This run uses the ASAP7 PDK with modified .lib files. The gates' delay, capacitance and power values were changed, so the results differ from those of the original ASAP7. The other PDK files (.lef, .gds, wire RC) are unchanged.

`config.mk`:
```
export PLATFORM = asap7
export DESIGN_NAME = piano_key_encoder_flat
export DESIGN_NICKNAME = d
export VERILOG_FILES = /design/src/rtl/piano_key_encoder_if.sv /design/src/rtl/piano_key_encoder.sv /design/src/flat_wrapper.sv
export SDC_FILE = /design/constraint.sdc
export NUM_CORES = 1
export LEC_CHECK = 0
export ABC_AREA = 1
export BC_NLDM_LIB_FILES = /design/modified/asap7sc7p5t_AO_RVT_FF_nldm_211120.lib /design/modified/asap7sc7p5t_INVBUF_RVT_FF_nldm_220122.lib /design/modified/asap7sc7p5t_OA_RVT_FF_nldm_211120.lib /design/modified/asap7sc7p5t_SIMPLE_RVT_FF_nldm_211120.lib /design/modified/asap7sc7p5t_SEQ_RVT_FF_nldm_220123.lib
export BUFFER_PORTS_ARGS = -buffer_cell BUFx2_ASAP7_75t_R
export CORE_ASPECT_RATIO = 0.5
export CORE_MARGIN = 1
export CORE_UTILIZATION = 58
export CORNER = BC
export CTS_BUF_LIST = BUFx8_ASAP7_75t_R
export DETAILED_ROUTE_END_ITERATION = 16
export PLACE_DENSITY = 0.75
export SLEW_MARGIN = 20
export SYNTH_ARGS = -nofsm -noshare
export SYNTH_HDL_FRONTEND = slang
export SYNTH_SLANG_ARGS = --single-unit
```
`constraint.sdc`:
```
# times in ps, capacitances in fF
create_clock -name clk -period 139 [get_ports clk]
set_input_delay 41.7 -clock clk [delete_from_list [all_inputs] [get_ports clk]]
set_output_delay 41.7 -clock clk [all_outputs]
set_load 1 [all_outputs]
```
`src/rtl/piano_key_encoder_if.sv`:
```
// piano_key_encoder_if: key/octave inputs and note outputs of the piano key encoder
interface piano_key_encoder_if #(
  parameter int NUM_KEYS = 8,
  parameter int NOTE_W = 6,
  parameter int OCT_W = 2
);
  logic [NUM_KEYS-1:0] sw;
  logic mode;
  logic oct_up;
  logic oct_down;
  logic gate;
  logic [NOTE_W-1:0] note;
  logic note_on;
  logic note_off;
  logic [OCT_W-1:0] octave;
  modport master(output sw, mode, oct_up, oct_down, input gate, note, note_on, note_off, octave);
  modport slave(input sw, mode, oct_up, oct_down, output gate, note, note_on, note_off, octave);
endinterface

```
`src/rtl/piano_key_encoder.sv`:
```
// piano_key_encoder: sync + debounce keys, pick one by priority mode, add octave, emit note/gate/strobes
module piano_key_encoder #(
  parameter int NUM_KEYS = 8,
  parameter int DEBOUNCE_CYCLES = 250000,
  parameter int OCT_MAX = 3,
  parameter int OCT_RESET = 1,
  parameter int NOTE_W = 6
) (
  input logic clk,
  input logic rst_n,
  piano_key_encoder_if.slave bus
);
  localparam int OCT_W = OCT_MAX > 0 ? $clog2(OCT_MAX + 1) : 1;
  localparam int IW = $clog2(NUM_KEYS);
  localparam int CW = DEBOUNCE_CYCLES > 1 ? $clog2(DEBOUNCE_CYCLES) : 1;
  logic [NUM_KEYS-1:0] s1, s2, db, db_next, rose;
  logic [CW-1:0] cnt [NUM_KEYS];
  logic [IW-1:0] last, sel;
  logic [NOTE_W-1:0] note_next;
  logic any;
  function automatic logic [IW-1:0] lowest(input logic [NUM_KEYS-1:0] v);
    lowest = '0;
    for (int i = NUM_KEYS - 1; i >= 0; i--) if (v[i]) lowest = IW'(i);
  endfunction
  for (genvar k = 0; k < NUM_KEYS; k++) begin : g_key
    logic done;
    assign done = s2[k] != db[k] && cnt[k] == CW'(DEBOUNCE_CYCLES - 1);
    assign db_next[k] = done ? s2[k] : db[k];
    always_ff @(posedge clk)
      cnt[k] <= (!rst_n || s2[k] == db[k] || done) ? '0 : cnt[k] + CW'(1);
  end
  assign rose = db_next & ~db;
  assign any = |db;
  // last-pressed only wins while that key is still held
  assign sel = bus.mode && db[last] ? last : lowest(db);
  assign note_next = any ? NOTE_W'(bus.octave) * NOTE_W'(NUM_KEYS) + NOTE_W'(sel) : bus.note;
  always_ff @(posedge clk) begin
    if (!rst_n) begin
      s1 <= '0;
      s2 <= '0;
      db <= '0;
      last <= '0;
      bus.octave <= OCT_W'(OCT_RESET);
      bus.gate <= 1'b0;
      bus.note <= '0;
      bus.note_on <= 1'b0;
      bus.note_off <= 1'b0;
    end else begin
      s1 <= bus.sw;
      s2 <= s1;
      db <= db_next;
      if (|rose) last <= lowest(rose);
      bus.octave <= (bus.oct_up && !bus.oct_down && bus.octave != OCT_W'(OCT_MAX)) ? bus.octave + OCT_W'(1) :
                    (bus.oct_down && !bus.oct_up && bus.octave != '0) ? bus.octave - OCT_W'(1) : bus.octave;
      bus.gate <= any;
      bus.note <= note_next;
      bus.note_on <= any && (!bus.gate || note_next != bus.note);
      bus.note_off <= !any && bus.gate;
    end
  end
endmodule
```
`src/flat_wrapper.sv`:
```
// flat-port wrapper written by rule: the top's interface ports become plain ports
module piano_key_encoder_flat 
#(
  parameter int NUM_KEYS = 8,
  parameter int DEBOUNCE_CYCLES = 250000,
  parameter int OCT_MAX = 3,
  parameter int OCT_RESET = 1,
  parameter int NOTE_W = 6
)
  (clk, rst_n, bus_sw, bus_mode, bus_oct_up, bus_oct_down, bus_gate, bus_note, bus_note_on, bus_note_off, bus_octave);
  piano_key_encoder_if #(.NUM_KEYS(NUM_KEYS), .NOTE_W(NOTE_W)) bus_i ();
  input logic clk;
  input logic rst_n;
  input wire logic [$bits(bus_i.sw)-1:0] bus_sw;
  input wire logic [$bits(bus_i.mode)-1:0] bus_mode;
  input wire logic [$bits(bus_i.oct_up)-1:0] bus_oct_up;
  input wire logic [$bits(bus_i.oct_down)-1:0] bus_oct_down;
  output wire logic [$bits(bus_i.gate)-1:0] bus_gate;
  output wire logic [$bits(bus_i.note)-1:0] bus_note;
  output wire logic [$bits(bus_i.note_on)-1:0] bus_note_on;
  output wire logic [$bits(bus_i.note_off)-1:0] bus_note_off;
  output wire logic [$bits(bus_i.octave)-1:0] bus_octave;
  assign bus_i.sw = bus_sw;
  assign bus_i.mode = bus_mode;
  assign bus_i.oct_up = bus_oct_up;
  assign bus_i.oct_down = bus_oct_down;
  assign bus_gate = bus_i.gate;
  assign bus_note = bus_i.note;
  assign bus_note_on = bus_i.note_on;
  assign bus_note_off = bus_i.note_off;
  assign bus_octave = bus_i.octave;
  piano_key_encoder #(.NUM_KEYS(NUM_KEYS), .DEBOUNCE_CYCLES(DEBOUNCE_CYCLES), .OCT_MAX(OCT_MAX), .OCT_RESET(OCT_RESET), .NOTE_W(NOTE_W)) u_core (.clk(clk), .rst_n(rst_n), .bus(bus_i));
endmodule
```
`asap7_excerpts/config.mk`:
```
# Excerpt of asap7/config.mk
# A value set with ?= is a default, which the design's own settings replace.
export DONT_USE_CELLS          = *x1p*_ASAP7* *xp*_ASAP7*
export DONT_USE_CELLS          += SDF* ICG*
export MIN_ROUTING_LAYER       ?= M2
export MIN_CLK_ROUTING_LAYER   ?= M4
export MAX_ROUTING_LAYER       ?= M7
```
`asap7_excerpts/tech.lef`:
```
# Excerpt of asap7/lef/asap7_tech_1x_201209.lef
LAYER M1
  TYPE ROUTING ;
  DIRECTION VERTICAL ;
  PITCH 0.036 ;
  WIDTH 0.018 ;
END M1
LAYER M2
  TYPE ROUTING ;
  DIRECTION HORIZONTAL ;
  WIDTH 0.018 ;
  PITCH 0.045 0.036 ;
END M2
LAYER M3
  TYPE ROUTING ;
  DIRECTION VERTICAL ;
  PITCH 0.036 ;
  WIDTH 0.018 ;
END M3
LAYER M4
  TYPE ROUTING ;
  DIRECTION HORIZONTAL ;
  PITCH 0.048 ;
  WIDTH 0.024 ;
END M4
LAYER M5
  TYPE ROUTING ;
  DIRECTION VERTICAL ;
  PITCH 0.048 ;
  WIDTH 0.024 ;
END M5
LAYER M6
  TYPE ROUTING ;
  DIRECTION HORIZONTAL ;
  PITCH 0.064 ;
  WIDTH 0.032 ;
END M6
LAYER M7
  TYPE ROUTING ;
  DIRECTION VERTICAL ;
  PITCH 0.064 ;
  WIDTH 0.032 ;
  TYPE ROUTING ;
  DIRECTION VERTICAL ;
END M7
# Excerpt of asap7/lef/asap7sc7p5t_28_R_1x_220121a.lef
SITE asap7sc7p5t
  CLASS CORE ;
  SIZE 0.054 BY 0.270 ;
END asap7sc7p5t
```
`asap7_excerpts/setRC.tcl`:
```
# Excerpt of asap7/setRC.tcl
# kohm/um and fF/um, for estimates until the routed wires are extracted.
set_layer_rc -layer M2 -resistance 4.62311E-02 -capacitance 1.84542E-01
set_layer_rc -layer M3 -resistance 3.63251E-02 -capacitance 1.53955E-01
set_layer_rc -layer M4 -resistance 2.03083E-02 -capacitance 1.89434E-01
set_layer_rc -layer M5 -resistance 1.93005E-02 -capacitance 1.71593E-01
set_layer_rc -layer M6 -resistance 1.18619E-02 -capacitance 1.76146E-01
set_layer_rc -layer M7 -resistance 1.25311E-02 -capacitance 1.47030E-01
set_wire_rc -signal -resistance 3.23151E-02 -capacitance 1.73323E-01
set_wire_rc -clock -resistance 5.13971E-02 -capacitance 1.44549E-01
```
`asap7_excerpts/modified/cells.lib`:
```
/* modified .lib (not the original values) */
/* Excerpt of the modified library that the flow read. It holds, for a selection of cell families,
   the type with the most total area after synthesis (run 1). Some cells of the worst setup path
   after synthesis (run 1) are included. Some of that path's arcs have their delay table, with only
   the index points near the path's slews and loads. Of an arc's conditions, only those that set its
   delay on the path are kept. Further tables are examples, with their first few index points only.
   Units and nominal conditions, the same in each file, are given once. Everything else is left out.
   */
/* /design/modified/asap7sc7p5t_AO_RVT_FF_nldm_211120.lib (modified) */
library (asap7sc7p5t_AO_RVT_FF_nldm_211120) {
  delay_model : table_lookup;
  capacitive_load_unit (1,ff);
  leakage_power_unit : "1pW";
  time_unit : "1ps";
  voltage_unit : "1V";
  nom_voltage : 0.77;
  lu_table_template (delay_template_7x7_x1) {
    variable_1 : input_net_transition;
    variable_2 : total_output_net_capacitance;
  }
  cell (AO21x1_ASAP7_75t_R) {
    area : 0.08748;
    leakage_power () {
      value : 39.3672;
    }
    pin (Y) {
      direction : output;
      function : "(A1 * A2) + (B)";
    }
    pin (A1) {
      direction : input;
      capacitance : 0.626208;
    }
    pin (A2) {
      direction : input;
      capacitance : 0.640515;
    }
    pin (B) {
      direction : input;
      capacitance : 0.640808;
    }
  }
  cell (AOI21x1_ASAP7_75t_R) {
    area : 0.11664;
    pin (Y) {
      direction : output;
      function : "(!A1 * !B) + (!A2 * !B)";
      timing () {
        related_pin : "B";
        timing_sense : negative_unate;
        timing_type : combinational;
        when : "(A1 * !A2)";
        cell_rise (delay_template_7x7_x1) {
          index_1 ("5, 10");
          index_2 ("0.36, 0.72, 1.44");
          values ( \
            "5.13415, 5.90792, 7.38683", \
            "6.27902, 7.05478, 8.55083" \
          );
        }
      }
    }
    pin (A1) {
      direction : input;
      capacitance : 1.25219;
    }
    pin (A2) {
      direction : input;
      capacitance : 1.10067;
    }
    pin (B) {
      direction : input;
      capacitance : 1.25404;
    }
  }
}
/* /design/modified/asap7sc7p5t_INVBUF_RVT_FF_nldm_220122.lib (modified) */
library (asap7sc7p5t_INVBUF_RVT_FF_nldm_211120) {
  lu_table_template (delay_template_7x7_x1) {
    variable_1 : input_net_transition;
    variable_2 : total_output_net_capacitance;
  }
  cell (BUFx2_ASAP7_75t_R) {
    area : 0.0729;
    leakage_power () {
      value : 43.4893;
    }
    pin (Y) {
      direction : output;
      function : "A";
      timing () {
        related_pin : "A";
        timing_sense : positive_unate;
        timing_type : combinational;
        cell_rise (delay_template_7x7_x1) {
          index_1 ("5, 10");
          index_2 ("1.44, 2.88, 5.76");
          values ( \
            "7.05815, 8.33019, 10.5858", \
            "7.90625, 9.17505, 11.432" \
          );
        }
      }
    }
    pin (A) {
      direction : input;
      capacitance : 0.727073;
    }
  }
  cell (INVx1_ASAP7_75t_R) {
    area : 0.04374;
    leakage_power () {
      value : 21.2005;
    }
    pin (Y) {
      direction : output;
      function : "!A";
      timing () {
        related_pin : "A";
        timing_sense : negative_unate;
        timing_type : combinational;
        cell_fall (delay_template_7x7_x1) {
          index_1 ("5, 10");
          index_2 ("5.76, 11.52, 23.04");
          values ( \
            "12.7914, 23.17, 43.8905", \
            "14.0202, 24.3794, 45.0968" \
          );
        }
      }
    }
    pin (A) {
      direction : input;
      capacitance : 0.690553;
    }
  }
  cell (INVx2_ASAP7_75t_R) {
    area : 0.05832;
    pin (Y) {
      direction : output;
      function : "!A";
      timing () {
        related_pin : "A";
        timing_sense : negative_unate;
        timing_type : combinational;
        cell_fall (delay_template_7x7_x1) {
          index_1 ("5, 10, 20, 40");
          index_2 ("1.44, 2.88, 5.76");
          values ( \
            "3.48992, 4.83945, 7.4795", \
            "4.35934, 6.0062, 8.70215", \
            "5.48172, 7.67961, 11.0378", \
            "6.87938, 9.84968, 14.3336" \
          );
        }
      }
    }
    pin (A) {
      direction : input;
      capacitance : 1.33365;
    }
  }
}
/* /design/modified/asap7sc7p5t_OA_RVT_FF_nldm_211120.lib (modified) */
library (asap7sc7p5t_OA_RVT_FF_nldm_211120) {
  lu_table_template (delay_template_7x7_x1) {
    variable_1 : input_net_transition;
    variable_2 : total_output_net_capacitance;
  }
  cell (OA21x2_ASAP7_75t_R) {
    area : 0.10206;
    leakage_power () {
      value : 78.1394;
    }
    pin (Y) {
      direction : output;
      function : "(A1 * B) + (A2 * B)";
      timing () {
        related_pin : "A1";
        timing_sense : positive_unate;
        timing_type : combinational;
        cell_rise (delay_template_7x7_x1) {
          index_1 ("5, 10, 20");
          index_2 ("1.44, 2.88, 5.76");
          values ( \
            "8.36345, 9.71665, 12.0346", \
            "9.14494, 10.4985, 12.8146", \
            "10.6432, 11.9828, 14.2942" \
          );
        }
      }
    }
    pin (A1) {
      direction : input;
      capacitance : 0.562705;
    }
    pin (A2) {
      direction : input;
      capacitance : 0.590126;
    }
    pin (B) {
      direction : input;
      capacitance : 0.579052;
    }
  }
}
/* /design/modified/asap7sc7p5t_SIMPLE_RVT_FF_nldm_211120.lib (modified) */
library (asap7sc7p5t_SIMPLE_RVT_FF_nldm_250407) {
  lu_table_template (delay_template_7x7) {
    variable_1 : input_net_transition;
    variable_2 : total_output_net_capacitance;
  }
  power_lut_template (power_template_7x7) {
    variable_1 : input_transition_time;
    variable_2 : total_output_net_capacitance;
  }
  cell (AND3x1_ASAP7_75t_R) {
    area : 0.08748;
    cell_leakage_power : 52.8755;
    leakage_power () {
      value : 52.8755;
    }
    pin (Y) {
      direction : output;
      function : "(A * B * C)";
      timing () {
        related_pin : "A";
        timing_sense : positive_unate;
        timing_type : combinational;
        cell_rise (delay_template_7x7) {
          index_1 ("5, 10");
          index_2 ("0.72, 1.44, 2.88");
          values ( \
            "9.62064, 11.1842, 13.8542", \
            "10.3876, 11.9425, 14.6083" \
          );
        }
      }
    }
    pin (A) {
      direction : input;
      capacitance : 0.692521;
    }
    pin (B) {
      direction : input;
      capacitance : 0.649194;
    }
    pin (C) {
      direction : input;
      capacitance : 0.684142;
    }
  }
  cell (MAJx2_ASAP7_75t_R) {
    area : 0.13122;
    cell_leakage_power : 111.202;
    leakage_power () {
      value : 111.202;
    }
    pin (Y) {
      direction : output;
      function : "(A * B) + (A * C) + (B * C)";
      timing () {
        related_pin : "A";
        timing_sense : positive_unate;
        timing_type : combinational;
        cell_rise (delay_template_7x7) {
          index_1 ("5, 10");
          index_2 ("1.44, 2.88, 5.76");
          values ( \
            "8.87527, 10.2484, 12.5974", \
            "9.64664, 11.0176, 13.3609" \
          );
        }
      }
    }
    pin (A) {
      direction : input;
      capacitance : 0.7393;
    }
    pin (B) {
      direction : input;
      capacitance : 1.40078;
    }
    pin (C) {
      direction : input;
      capacitance : 1.20631;
    }
  }
  cell (NAND2x1_ASAP7_75t_R) {
    area : 0.08748;
    cell_leakage_power : 51.116;
    leakage_power () {
      value : 51.116;
    }
    pin (Y) {
      direction : output;
      function : "(!A) + (!B)";
      timing () {
        related_pin : "A";
        timing_sense : negative_unate;
        timing_type : combinational;
        cell_rise (delay_template_7x7) {
          index_1 ("5, 10, 20");
          index_2 ("0.72, 1.44, 2.88");
          values ( \
            "4.34277, 5.46403, 7.64361", \
            "5.26063, 6.38859, 8.58301", \
            "6.88481, 8.2269, 10.5078" \
          );
        }
      }
      internal_power () {
        related_pin : "B";
        rise_power (power_template_7x7) {
          index_1 ("5, 10, 20");
          index_2 ("0.72, 1.44");
          values ( \
            "0.253812, 0.277499", \
            "0.231492, 0.252042", \
            "0.223601, 0.235895" \
          );
        }
      }
    }
    pin (A) {
      direction : input;
      capacitance : 1.32715;
    }
    pin (B) {
      direction : input;
      capacitance : 1.32908;
    }
  }
  cell (NOR2x1_ASAP7_75t_R) {
    area : 0.08748;
    cell_leakage_power : 22.019;
    leakage_power () {
      value : 22.019;
    }
    pin (Y) {
      direction : output;
      function : "(!A * !B)";
      timing () {
        related_pin : "A";
        timing_sense : negative_unate;
        timing_type : combinational;
        cell_rise (delay_template_7x7) {
          index_1 ("5, 10");
          index_2 ("2.88, 5.76, 11.52");
          values ( \
            "6.63221, 10.5486, 18.3523", \
            "7.32794, 11.2569, 19.0724" \
          );
        }
      }
      internal_power () {
        related_pin : "B";
        rise_power (power_template_7x7) {
          index_1 ("5, 10, 20");
          index_2 ("0.72, 1.44, 2.88");
          values ( \
            "0.606088, 0.620095, 0.63136", \
            "0.590515, 0.602131, 0.617439", \
            "0.587763, 0.593657, 0.603419" \
          );
        }
      }
    }
    pin (A) {
      direction : input;
      capacitance : 1.00228;
    }
    pin (B) {
      direction : input;
      capacitance : 1.01585;
    }
  }
  cell (OR2x2_ASAP7_75t_R) {
    area : 0.08748;
    cell_leakage_power : 98.2551;
    leakage_power () {
      value : 98.2551;
    }
    pin (Y) {
      direction : output;
      function : "(A) + (B)";
      timing () {
        related_pin : "A";
        timing_sense : positive_unate;
        timing_type : combinational;
        cell_fall (delay_template_7x7) {
          index_1 ("20, 40, 80");
          index_2 ("1.44, 2.88, 5.76");
          values ( \
            "16.8344, 18.8976, 22.3384", \
            "19.724, 21.8558, 25.3905", \
            "23.8882, 26.1347, 29.7915" \
          );
        }
      }
    }
    pin (A) {
      direction : input;
      capacitance : 0.574119;
    }
    pin (B) {
      direction : input;
      capacitance : 0.572042;
    }
  }
  cell (XOR2x2_ASAP7_75t_R) {
    area : 0.16038;
    cell_leakage_power : 116.713;
    leakage_power () {
      value : 116.713;
    }
    pin (Y) {
      direction : output;
      function : "(A * !B) + (!A * B)";
      timing () {
        related_pin : "A";
        timing_sense : non_unate;
        timing_type : combinational;
        cell_rise (delay_template_7x7) {
          index_1 ("5, 10, 20");
          index_2 ("1.44, 2.88");
          values ( \
            "17.1338, 19.0513", \
            "18.2221, 20.1427", \
            "20.1149, 22.0372" \
          );
        }
      }
    }
    pin (A) {
      direction : input;
      capacitance : 1.06553;
    }
    pin (B) {
      direction : input;
      capacitance : 1.15746;
    }
  }
}
/* /design/modified/asap7sc7p5t_SEQ_RVT_FF_nldm_220123.lib (modified) */
library (asap7sc7p5t_SEQ_RVT_FF_nldm_220123) {
  lu_table_template (delay_template_7x7) {
    variable_1 : input_net_transition;
    variable_2 : total_output_net_capacitance;
  }
  power_lut_template (passive_power_template_7x1) {
    variable_1 : input_transition_time;
  }
  cell (DFFHQNx1_ASAP7_75t_R) {
    area : 0.2916;
    leakage_power () {
      value : 97.9537;
    }
    pin (QN) {
      direction : output;
      function : "IQN";
      timing () {
        related_pin : "CLK";
        timing_sense : non_unate;
        timing_type : rising_edge;
        cell_rise (delay_template_7x7) {
          index_1 ("5, 10");
          index_2 ("0.72, 1.44");
          values ( \
            "18.9027, 20.7683", \
            "19.7836, 21.6268" \
          );
        }
      }
    }
    pin (CLK) {
      direction : input;
      capacitance : 0.454149;
      internal_power () {
        when : "(!D * !QN)";
        fall_power (passive_power_template_7x1) {
          index_1 ("5, 10");
          values ( \
            "0.430663, 0.427187" \
          );
        }
      }
    }
    pin (D) {
      direction : input;
      capacitance : 0.540574;
    }
    ff (IQN,IQNN) {
      clocked_on : "CLK";
      next_state : "!D";
    }
  }
}
```
(results with the modified .lib)
Yosys cells after proc, flatten, opt, wreduce, memory -nomap -nowiden
Memory sizes are Yosys's and may differ from the RTL's. Index checks and enable logic that the tools add are counted.

Register bits: 38. Bits in writable memories: 144. Input port bits: 13. Output and inout bits: 11. Logic and storage cells: 129. Memories: 1.

Add/sub/neg operators: 11. Magnitude comparators: 1. Equality and inequality tests: 26. Multiplexer cells: 38. Bitwise operators: 2. Reductions and logical operators: 41.

Memory list: u_core.cnt (depth 8, width 18, read ports 8, clocked after memory_dff 0, wr ports 8, RTL line piano_key_encoder.sv:17) `logic [CW-1:0] cnt [NUM_KEYS];`.

Operator list (number): $add 18x1->18 const B (8); $eq 18x18->1 const B (8); $mux 18 (8); $mux 3 (17); $logic_or 1x1->1 (17); $reduce_or 8->1 (2); $logic_and 1x1->1 (15); $mux 1 (9); $and 8x8->8 (1); $eq 1x1->1 (8); $ne 1x1->1 (8); $not 8->8 (1); $add 5x3->6 (1); $mux 6 (1); $ne 6x6->1 (1); $logic_not 1->1 (5); $lt 3x4->1 const B (1); $mux 2 (2); $reduce_bool 2->1 (2); $bmux 1 s3 (1); $add 2x1->2 const B (1); $ne 2x2->1 const B (1); $sub 2x1->2 const B (1).

Longest topological paths before layout
Gate-level depths: netlist (run 1).

Word-level depth: 14. Mapped depth: 13. Mapped depth without buffers: 13.

Least setup slack after synthesis (run 1)
Ideal clock, no wire load.

Kind: input -> register. Start point: in rst_n. End point: mem u_core.cnt[0][48] (netlist name). Setup time: 8.5 ps. Arrival: 110.9 ps. Data required time: 130.5 ps. Slack: 19.6 ps. Cell stages on the path: 6. Path buffers: 0. Path through: INVx1 OR2x2 NOR2x1 INVx2 AO21x1 AOI21x1.

RTL lines: from (decl) (RTL line flat_wrapper.sv:13) `input logic rst_n;`; to (decl) (RTL line piano_key_encoder.sv:17).

The excerpt's cells in the synthesized netlist (run 1)
Cells by type: DFFHQNx1 (number 182, total area 53.071 um^2); NOR2x1 (number 138, total area 12.072 um^2); NAND2x1 (number 113, total area 9.885 um^2); AND3x1 (number 92, total area 8.048 um^2); INVx1 (number 156, total area 6.823 um^2); OA21x2 (number 51, total area 5.205 um^2); AO21x1 (number 38, total area 3.324 um^2); AOI21x1 (number 15, total area 1.750 um^2); INVx2 (number 27, total area 1.575 um^2); XOR2x2 (number 6, total area 0.962 um^2); BUFx2 (number 9, total area 0.656 um^2); OR2x2 (number 4, total area 0.350 um^2); MAJx2 (number 1, total area 0.131 um^2); types not in the excerpt (24) (number 216, total area 28.621 um^2); total (number 1048, total area 132.474 um^2).

Worst setup path after synthesis (run 1), arc by arc
Ideal clock, no wire load.

Kind: input -> register. Arrival at the input port: 41.7 ps.

Arcs: INVx1 (timing arc A to Y, transitions rise to fall, input transition 0.0 ps, fanout 9, load capacitance 8.03 fF, cell delay 15.7 ps); OR2x2 (timing arc A to Y, transitions fall to fall, input transition 31.5 ps, fanout 1, load capacitance 1.00 fF, cell delay 17.8 ps); NOR2x1 (timing arc A to Y, transitions fall to rise, input transition 6.2 ps, fanout 4, load capacitance 3.25 fF, cell delay 7.3 ps); INVx2 (timing arc A to Y, transitions rise to fall, input transition 11.7 ps, fanout 6, load capacitance 4.93 fF, cell delay 8.3 ps); AO21x1 (timing arc B to Y, transitions fall to fall, input transition 11.2 ps, fanout 1, load capacitance 1.25 fF, cell delay 14.0 ps); AOI21x1 (timing arc B to Y, transitions fall to rise, input transition 7.6 ps, fanout 1, load capacitance 0.54 fF, cell delay 6.1 ps).

Arrival: 110.9 ps. Data required time: 130.5 ps. Slack: 19.6 ps.

(results with the modified .lib)
==> results of run 1 <==
critical path: cells and delay by family (launching register included):
kind	cells	cell delay (ps)
flops	1	27
compound gates	1	14
xor+xnor	1	18
buf+inv	2	15
simple gates	4	38
registers in the layout (all words and copies together) (netlist names):
register             cells
u_core.bus.octave        2
u_core.bus.note_off      1
u_core.cnt             144
u_core.bus.note          6
u_core.db                8
u_core.last              3
u_core.s2                8
u_core.s1                8
u_core.bus.note_on       1
u_core.bus.gate          1
stage by stage:
step / hold WS [ps] / utilization, %
after detailed placement: 17.2 / 60.4
after floorplan: 16.8 / -
after global routing: 16.9 / 62.1
after global placement: 17.0 / 60.4
final: 16.6 / 62.1
after CTS: 16.4 / 62.1
area by class of cell:
type                            instances  area (µm²)  share of cell area [%]
Inverter                              186        8.63                    6.19
Clock inverter                         15       0.816                   0.585
Tap cell                               78        2.27                    1.63
Sequential cell                       182        53.1                    38.1
Timing Repair Buffer                   29        2.26                    1.62
Multi-Input combinational cell        666        69.4                    49.8
Clock buffer                           17        2.97                    2.13
routing by layer:
metal / up-vias / global-route usage (%) / routed length, µm
M7: - / 0 / 0
M6: 0 / 0 / 0
M5: 0 / 2.42 / 50
M4: 46 / 2.31 / 80
M3: 179 / 14.6 / 805
M2: 4011 / 16.8 / 759
M1: 3337 / - / -
layout by cell type, fill, tap and decap left out:
master    instances
AND2x2           42
AND2x4            6
AND3x1           92
AND3x2            7
AND3x4           14
AND4x1           10
AND5x1            1
AO21x1           38
AO22x1            1
AOI21x1          15
BUFx2            23
BUFx3             5
BUFx6f            1
BUFx8            17
DFFHQNx1        182
INVx1           165
INVx2            30
INVx3             4
INVx4             1
INVx5             1
MAJx2             1
NAND2x1         113
NAND2x2          22
NAND3x1          13
NAND3x2           1
NOR2x1          138
NOR2x2           33
NOR3x1           16
NOR3x2            1
OA211x2           7
OA21x2           51
OAI21x1          26
OAI22x1           2
OR2x2             4
OR4x1             1
XNOR2x2           3
XOR2x1            2
XOR2x2            6
power by group through the flow:
stage,Combinational (mW),Sequential (mW),Clock (mW)
4_1_cts,0.0810,1.20,1.08
3_5_place_dp,0.0806,1.22,0
6_report,0.0803,1.20,1.06
2_1_floorplan,0.0660,1.22,0
5_1_grt,0.0852,1.20,1.14
3_3_place_gp,0.0801,1.22,0
cells by family (layout without fill, tap and decap cells):
kind of cell | Yosys count | in the layout
AND/OR/NAND/NOR | 514 | 514
AO/OA/AOI/OAI | 140 | 140
XOR/XNOR | 11 | 11
adder cells (fa/ha/maj) | 1 | 1
flip-flops | 182 | 182
buffers and inverters | 200 | 247
how the worst max path moves through the flow:
stage / start / slack [ps] / end / cells after the start
finish: u_core.db[5] / 16 / u_core.cnt[1][34] / 8
global route: u_core.db[5] / 10 / u_core.cnt[1][34] / 8
CTS: u_core.bus.octave[1] / 18 / bus_octave[1] / 2
detailed placement: rst_n / 10 / u_core.cnt[1][11] / 8
global placement: rst_n / 12 / u_core.cnt[1][6] / 8
floorplan: rst_n / 20 / u_core.cnt[0][48] / 6
==> impl_metrics.toml, run 1 <==
[placement]
place.gp.congestion = 0.541
hpwlAfterDp_mm = 1.27
port_buffers = 23
post-place-cells = 1141
place_ws_ps = 9.56
postPlaceCellArea_um2 = 136

[logic_synthesis]
syn_area_per_cell_um2 = 0.126
synthFlopType = "DFFHQNx1"
synthTopCellsByCount = "182 x DFFHQNx1, 156 x INVx1, 138 x NOR2x1, 113 x NAND2x1, 92 x AND3x1"
yosys-top-cells-area = "DFFHQNx1 40%, NOR2x1 9.1%, NAND2x1 7.5%, AND3x1 6.1%, INVx1 5.2%"
ys_types = 37
synth_area_leader_cell = "DFFHQNx1"
yosys.area_share.simple_pct = 40.0
ys_ff_latch = 182
synthXorXnorAreaFrac_pct = 1.35
synth.most_common_cell = "DFFHQNx1"
synth_fa_ha_area_share_pct = 0.0991
async_flop_share_pct = 0
ys_warn_count = 1
netlist.area_leader.share_pct = 40.1
synth_seq_area_share_pct = 40.1
syn-cell-area_um2 = 132
synth_cells = 1048
synth_nets = 1061
synth-compound-area-share_pct = 11.0
synth_comb_area_leader = "simple AND/OR/NAND/NOR gates"

[global_routing]
grt_pass1_wl_mm = 3.01
grt_pass1_vias = 7330
track_usage_pct = 7.40
grt-ovfl-total = 0
grt_max_degree = 32

[sta]
finalClockSkew_ps = 3.49
rsz0062_at_grt = "no"
relSlewSlack_pct = 85.1
fin_crit_ps = 123
timing.final.crit_share_pct = 88.5
max_freq_ghz = 8.13
setup_slack_ps = 16.0
setup_tns_ps = 0
setup_viol_count_final = 0
worstMarginPinSlew_ps = 47.8
hold_violations = 0
slew_viol_final = 0

[die]
dieArea_um2 = 297
core_area_um2 = 225
rows = 39
die_y_um = 12.7
io_pins = 24
die_x_um = 23.4
start_util_pct = 59.0

[clock_tree]
root_buffer = "BUFx8"
ctsResizeCount = 0
clock_latency_ps = 28
clk_pin_slew_worst_paths_ps = 8
htree_levels = 4
cts_made_buffers = 17
cts_setup_buffers = 0
cts_tree = "done"
clock-sinks = 182
holdBufCountCts = 0
cts_max_path_buffers = 2

[drt]
drt_iter0_markers = 89
wl_per_cell_um = 1.45
viasPerCell = 6.46
wl_mm = 1.70
vias = 7573
firstDrtPassIters = 4
drtAntennaViolNets = 0
drt_drc_violations_left = 0

[layout]
drive_gt1_share_pct = 25.6
nNetsFinal = 1095
n_fill_cell = 1176
syn_to_final_growth_pct = 5.28
instances_no_fill = 1173
diodes = 0
fin_area_um2 = 139

[critical_path]
path_common_cell = "NOR2x1"
cp_slowest_cell = "DFFHQNx1"
end_kind = "flip-flop"
r2r_slack_ps = 16
reg2reg_from = "u_core.db[5]"
crit_chain = "XOR2x2 -> INVx1 -> NOR2x1 -> NAND3x1 -> AND3x4 -> INVx2 -> AO21x1 -> NOR2x1"
cp_slowest_stage_delay_ps = 27
r2r_end = "u_core.cnt[1][34]"
cp_max_fo = 15
rr_worst_depth = 8
cp.required_ps = 159
startpoint_type = "flip-flop"
critPathKind = "flip-flop to flip-flop"
crit_arrival_ps = 143

[pwr]
power_mw = 2.34
power.switching_uw = 710
internal_power_mw = 1.63
power_frac_clock_pct = 45.3
comb_power_share_pct = 3.4
power_density_nw_per_um2 = 16800
p_sw_share_pct = 30.3
power.leakage_nw = 56.3
vdd_drop_max_uv = 9080
seqPwrFrac_pct = 51.3

[hold_path]
hp-start = "u_core.s1[4]"
min_path_cells = 1
hold_path_class = "flip-flop to flip-flop"
hold_end = "u_core.s2[4]"

[outcome]
status = "finished clean"

[flow_run]
maxCapViolations = 0
Note: power is estimated with default switching activity, not from simulation.
==> run 2, diff against run 1 <==
Settings changed: ABC_AREA 1 to not set.
(results with the modified .lib)
==> impl_metrics.toml, run 2 <==
[sta]
hold_violations = 0
setup_viol_count_final = 50
worstMarginPinSlew_ps = 44.1
setup_slack_ps = -36.4
slew_viol_final = 0
max_freq_ghz = 5.70
hold-worst-slack_ps = 20.1
fin_crit_ps = 175
timing.final.crit_share_pct = 126
relSlewSlack_pct = 86.2
finalClockSkew_ps = 3.68
setup_tns_ps = -761
rsz0062_at_grt = "yes"

[drt]
drt_drc_violations_left = 0
drt_iter0_markers = 181
drtAntennaViolNets = 0
m2Wirelength_um = 794
wl_mm = 1.81
dr_wl_m3_um = 872
wl_per_cell_um = 1.57
viasPerCell = 6.84
vias = 7880
firstDrtPassIters = 3
m4WireLength_um = 102

[critical_path]
critPathKind = "flip-flop to flip-flop"
r2r_slack_ps = -36
end_kind = "flip-flop"
cp_max_fo = 4
crit_arrival_ps = 196
startpoint_type = "flip-flop"
cp.required_ps = 160

[logic_synthesis]
ys_warn_count = 1
syn-cell-area_um2 = 116
syn_area_per_cell_um2 = 0.134
synth_area_leader_cell = "DFFHQNx1"
netlist.area_leader.share_pct = 45.9
synthTopCellsByCount = "182 x DFFHQNx1, 124 x AND3x1, 118 x NAND2x1, 67 x OR3x1"
synth_cells = 860
synth_seq_area_share_pct = 45.9
synthFlopType = "DFFHQNx1"
ys_types = 29
synth.most_common_cell = "DFFHQNx1"
yosys-top-cells-area = "DFFHQNx1 46%, AND3x1 9.4%, NAND2x1 8.9%, OR3x1 5.1%, AND2x2 4.9%"
ys_ff_latch = 182
async_flop_share_pct = 0
synth_nets = 873

[outcome]
violations = "setup timing"
status = "complete, but fails checks"

[hold_path]
hold_path_class = "input pin to flip-flop"

[clock_tree]
cts_tree = "done"
cts_made_buffers = 17
clock-sinks = 182
clk_pin_slew_worst_paths_ps = 9
root_buffer = "BUFx8"
cts_max_path_buffers = 2
clock_latency_ps = 29
htree_levels = 4

[die]
die_x_um = 22.0
io_pins = 24
dieArea_um2 = 263
die_y_um = 12.0
start_util_pct = 59.7
rows = 36
core_area_um2 = 194

[pwr]
vdd_drop_max_uv = 7520
power.leakage_nw = 69.5
power_density_nw_per_um2 = 17000

[flow_run]
maxCapViolations = 0

[placement]
port_buffers = 23
hpwlAfterDp_mm = 1.28
post-place-cells = 1097
place.gp.congestion = 0.549

[layout]
regMostFlops = "u_core.cnt"
layout_common_cells = "179 x DFFHQNx1, 176 x BUFx3, 122 x AND3x1, 118 x NAND2x1, 70 x INVx1"
largest_reg_flops = 144
syn_to_final_growth_pct = 20.0
drive_gt1_share_pct = 37.9
diodes = 0
instances_no_fill = 1152
nNetsFinal = 1081
layout_commonest_cell = "DFFHQNx1"

[global_routing]
track_usage_pct = 8.49
grt_max_degree = 25
grt_pass1_wl_mm = 3.08
grt_pass1_vias = 7418
grt-ovfl-total = 0
## run 2: changes by cell type after synthesis, moves of 21 or more
cell	before	now
NAND2x2	22	0
AND3x1	92	124
INVx2	27	0
XOR2x2	6	30
OR2x2	4	37
INVx1	156	65
AO21x1	38	17
NOR2x1	138	6
AND2x2	42	65
OA21x2	51	4
NOR2x2	33	0
OR4x1	1	25
OR3x1	0	67
## run 2: metal layers
| layer | GRT usage, % | vias to the layer above | share of wire, % |
|---|---|---|---|
| M4 | 2.34 | 49 | 5.6 |
| M6 | 0 | 0 | 0 |
| M3 | 16.8 | 267 | 48 |
| M5 | 2.48 | 0 | 2.2 |
| M2 | 19.8 | 4202 | 44 |
| M7 | 0 | - | 0 |
| M1 | - | 3362 | - |
## run 2: repair_timing
action | CTS | global route
gates cloned | 1 | 1
resized for setup | 6 | 2
endpoints found under the setup margin | 45 | 74
hold buffers | 0 | 0
pin swaps | 63 | 38
setup buffers | 19 | 17
## run 2: layout make-up
class	instances	area, µm²
inverters	65	2.86
well taps	72	2.10
fillers	964	55.0
flip-flops and latches	182	53.1
clock inverters	14	0.846
multi-input cells	595	58.6
clock buffers	17	2.97
repair buffers	207	18.2
## run 2: cells by family (layout without fill, tap and decap cells)
logic type | after synthesis | in the layout | share of synthesized area (%)
buffers and inverters | 84 | 303 | 3.66
AO/OA/AOI/OAI | 80 | 80 | 7.96
flip-flops | 182 | 182 | 45.9
AND/OR/NAND/NOR | 479 | 480 | 37.6
XOR/XNOR | 35 | 35 | 4.86
## run 2: worst paths after layout
path	start	endpoint	depth (start not counted)
max reg2reg	u_core.cnt[0][18]	u_core.cnt[0][35]	7
min	bus_sw[2]	u_core.s1[2]	2
min reg2reg	u_core.s1[5]	u_core.s2[5]	2
max	u_core.cnt[0][18]	u_core.cnt[0][35]	7
## run 2: power breakdown
part	internal [mW]	switching [mW]	leakage [nW]
registers	1.18	0.0115	19.5
clock network	0.416	0.660	1.61
logic	0.0355	0.0462	48.3
## run 2: critical path: stages (launching register included)
cell and delay, ps:
DFFHQNx1 21, OR5x1 31, OR5x1 26, OR3x1 20
OR3x2 24, OR3x1 21, XOR2x2 18, AND2x2 8
## run 2: stage by stage
stage	util, %	area, µm²	setup slack, ps	total power, mW
2_1_floorplan	-	116	-66.9	1.28
3_3_place_gp	68.4	132	-45.1	1.30
3_5_place_dp	68.4	132	-45.4	1.30
4_1_cts	71.2	138	-38.2	2.37
5_1_grt	71.6	139	-39.6	2.42
6_report	71.6	139	-36.4	2.35
